[src/rtl/l2_norm_pkg.sv]
// Shared defaults, counter-width helper and vector typedefs for the squared-L2-norm engine.
package l2_norm_pkg;

    localparam int DEF_IN_W    = 8;
    localparam int DEF_OUT_W   = 20;
    localparam int DEF_VEC_LEN = 16;

    // The sample counter must be at least one bit wide, even for single-sample vectors.
    function automatic int cnt_w(input int vec_len);
        return (vec_len > 1) ? $clog2(vec_len) : 1;
    endfunction

    typedef logic [DEF_IN_W-1:0]   sample_t;
    typedef logic [2*DEF_IN_W-1:0] square_t;
    typedef logic [DEF_OUT_W-1:0]  acc_t;

endpackage

[src/rtl/l2_square_stage.sv]
// First two pipeline stages: register the sample, then register its square; valid travels alongside.
module l2_square_stage
    import l2_norm_pkg::*;
#(
    parameter int IN_W = DEF_IN_W
) (
    input  logic              clk,
    input  logic              reset,
    input  logic [IN_W-1:0]   a,
    input  logic              valid_in,
    output logic [2*IN_W-1:0] sq,
    output logic              v2
);

    logic [IN_W-1:0] a_q;
    logic            v1;

    always_ff @(posedge clk) begin
        if (reset) begin
            a_q <= '0;
            v1  <= 1'b0;
            sq  <= '0;
            v2  <= 1'b0;
        end else begin
            a_q <= a;
            v1  <= valid_in;
            sq  <= (2*IN_W)'(a_q) * (2*IN_W)'(a_q);
            v2  <= v1;
        end
    end

endmodule

[src/rtl/l2_sumsq_acc.sv]
// Streaming sum-of-squares over fixed-length vectors with overflow flag.
// Define L2_SATURATE_EN to clamp the accumulator at all-ones instead of wrapping.
module l2_sumsq_acc
    import l2_norm_pkg::*;
#(
    parameter int IN_W    = DEF_IN_W,
    parameter int OUT_W   = DEF_OUT_W,
    parameter int VEC_LEN = DEF_VEC_LEN
) (
    input  logic             clk,
    input  logic             reset,
    input  logic [IN_W-1:0]  a,
    input  logic             valid_in,
    output logic [OUT_W-1:0] f,
    output logic             valid_out,
    output logic             overflow
);

    localparam int CW = cnt_w(VEC_LEN);
    localparam logic [CW-1:0] LAST_CNT = CW'(VEC_LEN - 1);

    if (OUT_W < 2*IN_W) begin : g_bad_width
        $error("l2_sumsq_acc: OUT_W must be at least 2*IN_W");
    end
    if (VEC_LEN < 1) begin : g_bad_len
        $error("l2_sumsq_acc: VEC_LEN must be at least 1");
    end

    logic [2*IN_W-1:0] sq;
    logic              v2;

    l2_square_stage #(.IN_W(IN_W)) u_square (
        .clk      (clk),
        .reset    (reset),
        .a        (a),
        .valid_in (valid_in),
        .sq       (sq),
        .v2       (v2)
    );

    logic [OUT_W-1:0] acc;
    logic [OUT_W-1:0] acc_next;
    logic [OUT_W:0]   sum;
    logic             carry;
    logic [CW-1:0]    cnt;
    logic             ovf_acc;

    assign sum   = {1'b0, acc} + (OUT_W+1)'(sq);
    assign carry = sum[OUT_W];

    // Once clamped, any further nonzero square carries again, so the clamp holds to vector end.
    always_comb begin
        acc_next = sum[OUT_W-1:0];
`ifdef L2_SATURATE_EN
        if (carry) begin
            acc_next = {OUT_W{1'b1}};
        end
`endif
    end

    always_ff @(posedge clk) begin
        if (reset) begin
            acc       <= '0;
            cnt       <= '0;
            ovf_acc   <= 1'b0;
            f         <= '0;
            overflow  <= 1'b0;
            valid_out <= 1'b0;
        end else begin
            valid_out <= 1'b0;
            if (v2) begin
                if (cnt == LAST_CNT) begin
                    f         <= acc_next;
                    overflow  <= ovf_acc | carry;
                    valid_out <= 1'b1;
                    acc       <= '0;
                    cnt       <= '0;
                    ovf_acc   <= 1'b0;
                end else begin
                    acc     <= acc_next;
                    cnt     <= cnt + 1'b1;
                    ovf_acc <= ovf_acc | carry;
                end
            end
        end
    end

endmodule

[config.mk]
export PLATFORM = asap7
export DESIGN_NAME = l2_sumsq_acc
export DESIGN_NICKNAME = d
export VERILOG_FILES = /design/src/rtl/l2_norm_pkg.sv /design/src/rtl/l2_square_stage.sv /design/src/rtl/l2_sumsq_acc.sv
export SDC_FILE = /design/constraint.sdc
export NUM_CORES = 1
export LEC_CHECK = 0
export ABC_CLOCK_PERIOD_IN_PS = 940
export BUFFER_PORTS_ARGS = -buffer_cell BUFx2_ASAP7_75t_R
export CORE_ASPECT_RATIO = 1.25
export CORE_MARGIN = 1.2
export CORE_UTILIZATION = 60
export CORNER = BC
export DETAILED_ROUTE_END_ITERATION = 6
export GPL_TIMING_DRIVEN = 0
export PLACE_DENSITY = 0.8
export SLEW_MARGIN = 20
export SYNTH_ARGS = -nofsm -noshare
export SYNTH_HDL_FRONTEND = slang
export SYNTH_SLANG_ARGS = --single-unit
[constraint.sdc]
# times in ps, capacitances in fF
create_clock -name clk -period 940 [get_ports clk]
set_input_delay 141 -clock clk [delete_from_list [all_inputs] [get_ports clk]]
set_output_delay 141 -clock clk [all_outputs]
set_load 0.5 [all_outputs]
==> out/results.txt, run 1 <==
Number of optimization iterations in the first detailed-route pass - 2
Number of input and output port buffers inserted - 32
Per-cell via count in the routed design - 6.90
Synth warn - 1
Count of cell types in the netlist - 37
Worst slew margin relative to its limit - 77.9%
Worst Path Max Fanout - 10
GRT Util Overall - 9.10%
Most common cell in the netlist - INVx1
CP startpoint kind - register
Final wirelength - 1.25 mm
Relative contribution of combinational cells to total power - 18.5%
Number of buffers inserted by post-CTS setup repair - 0
Final critical-path required period - 498 ps
Peak ir drop on the vdd network - 0.00155 V
Cell types occupying the most area after synthesis - DFFHQNx1, XNOR2x2, FAx1
Clock latency at the later pin of the worst-skew pair - 47 ps
Final Max Slew Viols - 0
FILL cells - 586
TritonCTS Sinks - 72
Total Die Area - 172 µm²
Final Hold Violating Endpoints - 0
Post-CTS Hold Buffers - 0
Half-perimeter wire length of the detailed placement result - 980 µm
Vias - 4,674
Number of design-rule violations left by the first detailed-router iteration - 92
Routed wire length on M4 - 94 µm
Vias in the first global route - 4,410
Power per unit of standard cell area - 3420 nW/µm²
Synth area leader - DFFHQNx1
Global-route M3 utilization - 21.2%
Area growth, synth to finish - 9.75%
Timing-limited maximum frequency - 2010 MHz
M2 Wirelength - 428 µm
CTS-repair resized insts - 0
Number of I/O pins - 33
CTS tree - done
Seq pwr share - 47.8%
Inserted Diodes - 0
Inserted Clock Buffers - 9
Crit end category - register
Max-cap check violation count - 0
Clock transition at the registers of the reported paths - 16 ps
Synth cell count leaders - INVx1, DFFHQNx1, AND2x2
Synth Flop Type - DFFHQNx1
Type of the worst setup path - reg -> reg
Top cell type's share of synthesized area - 30.5%
Tightest Pin Transition - 70.7 ps
Leak Pwr - 53.2 nW
Cells after synthesis - 543
Number of placed instances, taps included - 661
Largest clock skew in the final design - 2.81 ps
Setup tns final - 0 ps
Psw - 0.0000689 W
Routed len/inst - 1.84 µm
Share of layout cells above drive strength 1 - 44.3%
Root buffer selected by CTS - BUFx4
Count of standard-cell rows - 43
DIE WIDTH - 12.0 µm
Initial Utilization - 62.5%
Period Utilization, post-route - 53.0%
Endpoints failing setup - 0
Maximum root-to-sink buffer count - 2
NumNets Final - 615
First-pass GRT wire length - 2.08 mm
Aggregate global routing overflow - 0
Gpl congestion - 0.559
Core Area - 110 µm²
Data arrival, critical path - 538 ps
Routed M3 length - 701 µm
M2 usage - 18.2%
Worst path required time - 979 ps
Clock share of power - 33.8%
Setup repair after global routing missed its margin - false
Yosys reg bits - 72
DIE HEIGHT - 14.4 µm
Maximum number of pins on one net before global-route repair - 12
Sequential share of the synthesized area - 30.5%
Run status - finished, final reports clean
Netlist area before placement - 68.9 µm²
Grt M4 use - 2.08%
Switching power share of the total - 26.6%
Mean post-synth cell area - 0.127 µm²
Gr busiest metal - M3
Final Non-Filler Cells - 677
Syn_nets - 572
Routed Antenna Nets - 0
Total internal power - 0.000190 W
Async set-reset flop share out of synthesis - 0%
Clock H-tree levels - 3
Count of unresolved DRC violations after routing - 0
Min-Delay Path Class - reg -> reg
==> cells by family (layout without fill, tap and decap cells) <==
group | after synthesis | in the layout | share of synthesized area, %
buf+inv | 103 | 151 | 7.68
xor+xnor | 56 | 56 | 13.0
simple gates | 154 | 154 | 20.2
flops | 72 | 72 | 30.5
compound gates | 118 | 118 | 19.1
fa+ha+maj | 40 | 40 | 9.52
==> layer usage <==
metal / share of wire, % / vias to the layer above
M1: - / 1828
M4: 7.5 / 25
M3: 56 / 231
M2: 34 / 2590
M6: 0 / 0
M7: 0 / -
M5: 1.9 / 0
==> worst max-delay path, stage by stage (launching register included) <==
cell and delay [ps]:
DFFHQNx1 37, BUFx2 21, BUFx2 28, NOR2x1 28, XNOR2x2 29, XNOR2x2 28, FAx1 49, FAx1 42
INVx1 16, FAx1 17, INVx1 14, FAx1 18, MAJx2 24, MAJx2 24, MAJx2 21, AO21x1 17
AND2x2 18, FAx1 18, XNOR2x2 24, AND2x2 14
==> power groups by stage <==
stage / combinational (W) / sequential, W / clock [W]
4_1_cts: 0.0000477 / 0.000124 / 0.0000880
3_5_place_dp: 0.0000476 / 0.000128 / 0
3_3_place_gp: 0.0000470 / 0.000128 / 0
5_1_grt: 0.0000497 / 0.000124 / 0.0000913
6_report: 0.0000478 / 0.000124 / 0.0000874
2_1_floorplan: 0.0000428 / 0.000127 / 0
==> sequential cells by signal, summed over array words and instances, names as in the netlist <==
register,flops
acc,20
cnt,4
f,20
overflow,1
ovf_acc,1
u_square.a_q,8
u_square.sq,15
u_square.v1,1
u_square.v2,1
valid_out,1
==> stage by stage <==
| stage | utilization (%) | setup slack [ps] | area, µm² | total power, W | hold slack (ps) |
|---|---|---|---|---|---|
| floorplan | - | 469 | 68.9 | 0.000170 | 32.8 |
| global placement | 66.9 | 448 | 73.8 | 0.000175 | 35.4 |
| detailed placement | 66.9 | 438 | 73.8 | 0.000175 | 35.9 |
| CTS | 68.6 | 442 | 75.7 | 0.000259 | 36.0 |
| global route | 68.6 | 421 | 75.7 | 0.000265 | 37.0 |
| finish | 68.6 | 442 | 75.7 | 0.000259 | 35.8 |
==> layout make-up <==
class | instances | area (µm²) | area share [%]
clock inverters | 1 | 0.0729 | 0.0963
well taps | 86 | 2.51 | 3.31
repair buffers | 32 | 2.33 | 3.08
multi-input cells | 368 | 42.7 | 56.4
clock buffers | 15 | 1.81 | 2.39
plain buffers | 27 | 1.97 | 2.60
flip-flops and latches | 72 | 21.0 | 27.7
inverters | 76 | 3.32 | 4.39
==> path summary, 6_finish.rpt <==
check,end,startpoint,depth (start not counted),slack [ps]
max,u_square.sq[13],u_square.a_q[5],19,442
min,ovf_acc,ovf_acc,1,36
max reg2reg,u_square.sq[13],u_square.a_q[5],19,442
min reg2reg,ovf_acc,ovf_acc,1,36
==> placed cells by master, fill, tap and decap left out, types with 18 or more instances in the layout <==
| cell type | instances |
|---|---|
| OA211x2 | 20 |
| OA21x2 | 24 |
| XOR2x2 | 18 |
| AND2x2 | 39 |
| MAJx2 | 22 |
| INVx1 | 76 |
| BUFx2 | 62 |
| XNOR2x2 | 38 |
| NOR2x1 | 34 |
| DFFHQNx1 | 72 |
| OR3x1 | 25 |
| AO21x1 | 36 |
| FAx1 | 18 |
No activity file was read; power rests on OpenSTA's default activity.
==> inputs of run 2 (changes only) <==
- ABC_CLOCK_PERIOD_IN_PS: 940 -> 410
- CORE_UTILIZATION: 60 -> 55
- PLACE_DENSITY: 0.8 -> 0.77
- clock period: 940 -> 410 ps (I/O delays scaled with it)
==> out/results.txt, run 2 (synthesis results as in run 1) <==
Run status - finished, violations left
Violated checks - negative setup slack
Final Non-Filler Cells - 705 (+4.1%)
Post-CTS Hold Buffers - 0 (unchanged)
Maximum number of pins on one net before global-route repair - 13 (+1)
Inserted Diodes - 0 (unchanged)
DIE WIDTH - 12.4 µm (+3.6%)
Vias - 4,780 (+2.3%)
Power per unit of standard cell area - 8230 nW/µm² (+140%)
Min-Delay Path Class - in -> reg
Clock H-tree levels - 3 (unchanged)
Slowest cell delay on critical path - 51 ps (+2 ps)
Number of optimization iterations in the first detailed-route pass - 4 (+2)
CTS tree - done
Type of the worst setup path - reg -> reg
Period Utilization, post-route - 108% (+55 points)
Cell type with the highest occurrence count on the critical path - FAx1
Clock latency at the later pin of the worst-skew pair - 48 ps (about the same)
TritonCTS Sinks - 72 (unchanged)
Worst path required time - 449 ps (-531 ps)
Total Die Area - 185 µm² (+7.4%)
Half-perimeter wire length of the detailed placement result - 975 µm (-0.49%)
Inserted Clock Buffers - 9 (unchanged)
Maximum root-to-sink buffer count - 2 (unchanged)
Launch instance of the worst register-to-register path - u_square.a_q[6]
Timing-limited maximum frequency - 2270 MHz (+13%)
Count of unresolved DRC violations after routing - 0 (unchanged)
Number of input and output port buffers inserted - 32 (unchanged)
Top flop regs - acc x20, f x20, u_square.sq x15
Leak Pwr - 57.3 nW (+7.8%)
Data arrival, critical path - 480 ps (-57 ps)
Per-cell via count in the routed design - 6.78 (-1.8%)
Hold_sp - valid_in
Max-cap check violation count - 0 (unchanged)
Tightest Pin Transition - 73.8 ps (+3.16 ps)
Setup repair after global routing missed its margin - true
Final Max Slew Viols - 0 (unchanged)
Share of layout cells above drive strength 1 - 47.8% (+3.5 points)
M2 Wirelength - 441 µm (+3.0%)
Routed M3 length - 726 µm (+3.6%)
Worst setup slack after layout - -31.3 ps (-473 ps)
Sequence of cells on the critical path - BUFx3 > NOR2x2 > XNOR2x2 > XNOR2x2 > FAx1 > INVx1 > FAx1 > INVx1 > FAx1 > BUFx3 > MAJx2 > MAJx2 > MAJx2 > AO21x1 > AND2x2 > FAx1 > XNOR2x2 > AND2x2
Final Hold Violating Endpoints - 0 (unchanged)
Max layer used - M5
Number of placed instances, taps included - 665 (+0.61%)
Most frequent standard cell in the layout excluding fill and tap cells - INVx1
GRT Util Overall - 8.79% (-0.31 points)
Startpoint of the most critical setup path - u_square.a_q[6]
Gpl congestion - 0.562 (+0.59%)
Largest clock skew in the final design - 3.79 ps (+0.978 ps)
Core Area - 121 µm² (+9.4%)
Clock transition at the registers of the reported paths - 19 ps (+3 ps)
Number of design-rule violations left by the first detailed-router iteration - 76 (-17%)
First-pass GRT wire length - 2.11 mm (+1.5%)
Endpoints failing setup - 4 (+4)
Final wirelength - 1.30 mm (+3.8%)
Area growth, synth to finish - 14.7%
Final critical-path required period - 441 ps (-57.0 ps)
Worst hold slack across all endpoints - 23.7 ps (-12.1 ps)
Routed wire length on M4 - 97 µm (+3.2%)
Aggregate global routing overflow - 0 (unchanged)
Count of standard-cell rows - 45 (+4.7%)
Peak ir drop on the vdd network - 0.00346 V (+120%)
Commonest cells after routing, fill and taps aside - INVx1, DFFHQNx1, BUFx2, AND2x2, XNOR2x2
Number of I/O pins - 33 (unchanged)
NumNets Final - 639 (+3.9%)
Crit end category - register
Routed len/inst - 1.84 µm (-0.28%)
Routed Antenna Nets - 0 (unchanged)
CP startpoint kind - register
Root buffer selected by CTS - BUFx4
Initial Utilization - 57.1% (-5.4 points)
Slowest cell on crit path - DFFHQNx2
DIE HEIGHT - 14.9 µm (+3.7%)
Worst Path Max Fanout - 3 (-7)
Worst slew margin relative to its limit - 76.9% (-0.99 points)
Vias in the first global route - 4,541 (+3.0%)
## run 2: critical path, delay by kind of cell, from the launching register on
kind,cells,cell delay (ps)
adders and majority gates,7,178
xor gates and xnor gates,3,75
buffers and inverters,4,67
DFF,1,51
and+or+nand+nor,3,43
AOI/OAI and AO/OA,1,16
## run 2: routing by layer
metal,global-route usage [%],up-vias
M2,17.4,2629
M7,0,-
M5,2.74,0
M1,-,1876
M3,20.0,247
M4,1.90,28
M6,0,0
## run 2: final timing paths
path | endpoint | slack (ps) | depth (start not counted)
worst min-delay path | u_square.v1 | 24 | 2
worst max-delay path | u_square.sq[13] | -31 | 18
worst max register to register | u_square.sq[13] | -31 | 18
worst min register to register | u_square.v2 | 34 | 1
## run 2: through the flow
stage	TNS, ps	instance area [µm²]	utilization [%]	worst slack (ps)	total power [W]
global route	-133	79.1	65.5	-46.6	0.000665
global placement	-150	74.4	61.6	-52.2	0.000402
floorplan	-86.6	69.4	-	-36.7	0.000392
detailed placement	-180	74.4	61.6	-59.6	0.000403
finish	-73.4	79.1	65.5	-31.3	0.000651
CTS	-117	78.3	64.9	-40.8	0.000648
## run 2: timing repair
| action | CTS | global route |
|---|---|---|
| endpoints found under the hold margin | 0 | 0 |
| endpoints found under the setup margin | 4 | 6 |
| setup buffers | 16 | 10 |
| pin swaps | 14 | 9 |
| resized for setup | 7 | 6 |
## run 2: final cells by class
type,count,area (µm²)
flip-flops and latches,72,21.0
inverters,76,3.32
plain buffers,25,2.22
clock buffers,15,2.29
repair buffers,58,4.61
multi-input cells,368,42.9
well taps,90,2.62
clock inverters,1,0.102
fillers,645,41.6
## run 2: report_power, final
group / internal, W / leakage, nW / total, W / switching, W
clock: 0.000147 / 2.08 / 0.000247 / 0.0000998
combinational: 0.0000627 / 43.3 / 0.000121 / 0.0000581
sequential: 0.000274 / 11.9 / 0.000283 / 0.00000876
total: 0.000484 / 57.3 / 0.000651 / 0.000167
==> inputs of run 3 (changes only) <==
--- a/config.mk
+++ b/config.mk
@@ -7,3 +7,3 @@
 export LEC_CHECK = 0
-export ABC_CLOCK_PERIOD_IN_PS = 410
+export ABC_CLOCK_PERIOD_IN_PS = 370
 export BUFFER_PORTS_ARGS = -buffer_cell BUFx2_ASAP7_75t_R
==> constraint.sdc (replaced) <==
# times in ps, capacitances in fF
create_clock -name clk -period 370 [get_ports clk]
set_input_delay 0 -clock clk [delete_from_list [all_inputs] [get_ports clk]]
set_output_delay 0 -clock clk [all_outputs]
set_load 0.5 [all_outputs]
==> out/results.txt, run 3 (synthesis results as in run 1) <==
Leak Pwr - 61.0 nW (+6.4%)
Setup tns final - -275 ps (-202 ps)
Per-cell via count in the routed design - 6.57 (-3.1%)
Worst slack at placement - -101 ps (-41.2 ps)
Worst hold stages - 4 (+2)
Routed len/inst - 1.80 µm (-2.2%)
DIE WIDTH - 12.4 µm (unchanged)
Violated checks - negative setup slack
Number of gates on the worst path with buffers counted - 16 (-2)
Hold_sp - reset
Vias - 4,976 (+4.1%)
Number of input and output port buffers inserted - 32 (unchanged)
Flop2flop setup slack - -68 ps (-37 ps)
Commonest cells after routing, fill and taps aside - BUFx2, INVx1, DFFHQNx1, BUFx3, AND2x2
Maximum number of pins on one net before global-route repair - 11 (-2)
Max-cap check violation count - 0 (unchanged)
PnR Total Power - 0.000656 W (+0.84%)
Crit end category - register
M2 Wirelength - 443 µm (+0.45%)
Inserted Clock Buffers - 9 (unchanged)
GRT Util Overall - 9.36% (+0.57 points)
Power per unit of standard cell area - 7940 nW/µm² (-3.5%)
Initial Utilization - 57.1% (unchanged)
Vias in the first global route - 4,826 (+6.3%)
Half-perimeter wire length of the detailed placement result - 986 µm (+1.1%)
Register-to-Register Path Depth - 16 (-2)
FILL cells - 564 (-13%)
Final wirelength - 1.36 mm (+5.0%)
Routed M3 length - 783 µm (+7.9%)
Period Utilization, post-route - 118% (+11 points)
Area growth, synth to finish - 19.9%
Worst slew margin relative to its limit - 77.1% (+0.22 points)
Cell type with the highest occurrence count on the critical path - FAx1
Routed Antenna Nets - 0 (unchanged)
Top flop regs - acc x20, f x20, u_square.sq x15
Final Hold Violating Endpoints - 0 (unchanged)
Final Max Slew Viols - 0 (unchanged)
Number of placed instances, taps included - 665 (unchanged)
Critical R2R Capture - u_square.sq[13]
Kind of cell adding the most delay to the critical path - adder cells
Number of optimization iterations in the first detailed-route pass - 3 (-1)
Data arrival, critical path - 476 ps (-4 ps)
Clock latency at the later pin of the worst-skew pair - 47 ps (about the same)
Sequence of cells on the critical path - INVx1 > FAx1 > INVx1 > FAx1 > INVx1 > FAx1 > INVx1 > FAx1 > MAJx2 > MAJx2 > MAJx2 > AO21x1 > AND2x2 > FAx1 > XNOR2x2 > AND2x2
TritonCTS Sinks - 72 (unchanged)
Slowest cell on crit path - DFFHQNx1
Most frequent standard cell in the layout excluding fill and tap cells - BUFx2
Share of layout cells above drive strength 1 - 51.7% (+3.9 points)
Peak ir drop on the vdd network - 0.00320 V (-7.5%)
Number of design-rule violations left by the first detailed-router iteration - 122 (+61%)
CP startpoint kind - register
Setup repair after global routing missed its margin - true
Routed wire length on M4 - 99 µm (+2.1%)
Run status - finished, violations left
Max layer used - M5
Worst Path Max Fanout - 5 (+2)
First-pass GRT wire length - 2.23 mm (+5.7%)
Launch instance of the worst register-to-register path - u_square.a_q[4]
Final Non-Filler Cells - 757 (+7.4%)
Worst-case hold path end point - overflow
Min-Delay Path Class - in -> reg
Slowest cell delay on critical path - 50 ps (-2 ps)
Final critical-path required period - 438 ps (-3.49 ps)
Worst path required time - 408 ps (-40 ps)
Maximum root-to-sink buffer count - 2 (unchanged)
CTS tree - done
Aggregate global routing overflow - 0 (unchanged)
Clock H-tree levels - 3 (unchanged)
Largest clock skew in the final design - 3.28 ps (-0.507 ps)
Worst hold slack across all endpoints - 0.448 ps (-23.2 ps)
Clock transition at the registers of the reported paths - 16 ps (-3 ps)
Worst setup slack after layout - -67.9 ps (-36.5 ps)
Type of the worst setup path - reg -> reg
Tightest Pin Transition - 73.1 ps (-0.692 ps)
Inserted Diodes - 0 (unchanged)
Buf/Inv on CP - 4 (unchanged)
Timing-limited maximum frequency - 2280 MHz (+0.80%)
Number of I/O pins - 33 (unchanged)
Root buffer selected by CTS - BUFx4
Gpl congestion - 0.561 (-0.18%)
Count of unresolved DRC violations after routing - 0 (unchanged)
Count of standard-cell rows - 45 (unchanged)
Total Die Area - 185 µm² (unchanged)
NumNets Final - 694 (+8.6%)
Endpoints failing setup - 8 (+4)
DIE HEIGHT - 14.9 µm (unchanged)
Core Area - 121 µm² (unchanged)
==> run 3: cell type report <==
type                       count  area (µm²)  share of cell area, %
multi-input combinational    368        42.9                   51.9
sequential                    72        21.0                   25.4
timing repair buffer         113        9.00                   10.9
inverter                      76        3.35                   4.06
tap                           90        2.62                   3.17
buffer                        25        2.29                   2.77
clock buffer                  13        1.53                   1.85
==> run 3: tightest hold or removal path, stage by stage <==
cell	delay (ps)
BUFx2	10
BUFx2	14
BUFx2	24
AOI211x1	10
==> run 3: worst max-delay path by stage <==
stage                            endpoint             from
after floorplan           u_square.sq[13]  u_square.a_q[5]
final                     u_square.sq[13]  u_square.a_q[4]
after detailed placement  u_square.sq[13]  u_square.a_q[5]
after global placement    u_square.sq[13]  u_square.a_q[5]
after global routing      u_square.sq[13]  u_square.a_q[5]
after CTS                 u_square.sq[13]  u_square.a_q[5]
==> run 3: metrics by stage <==
step / utilization, % / area, µm²
after global routing: 68.5 / 82.7
after CTS: 67.8 / 81.9
after global placement: 61.6 / 74.4
after floorplan: - / 69.4
after detailed placement: 61.6 / 74.4
final: 68.5 / 82.7
==> run 3: layer usage <==
layer	global-route usage, %	vias to the layer above
M3	21.8	234
M1	-	1983
M6	0	0
M5	2.98	0
M2	17.9	2729
M7	0	-
M4	1.92	30
==> run 3: repair_timing <==
| action | CTS | global route |
|---|---|---|
| endpoints found under the setup margin | 14 | 13 |
| pin swaps | 33 | 27 |
| hold buffers | 39 | 0 |
| gates resized for setup | 11 | 3 |
| setup buffers | 31 | 11 |
| endpoints found under the hold margin | 22 | 0 |
==> run 3: power breakdown <==
group / leakage [nW] / internal [W] / switching (W)
Sequential: 11.8 / 0.000304 / 0.00000981
Clock: 1.23 / 0.000101 / 0.0000965
Combinational: 47.9 / 0.0000774 / 0.0000670
Total: 61.0 / 0.000483 / 0.000173
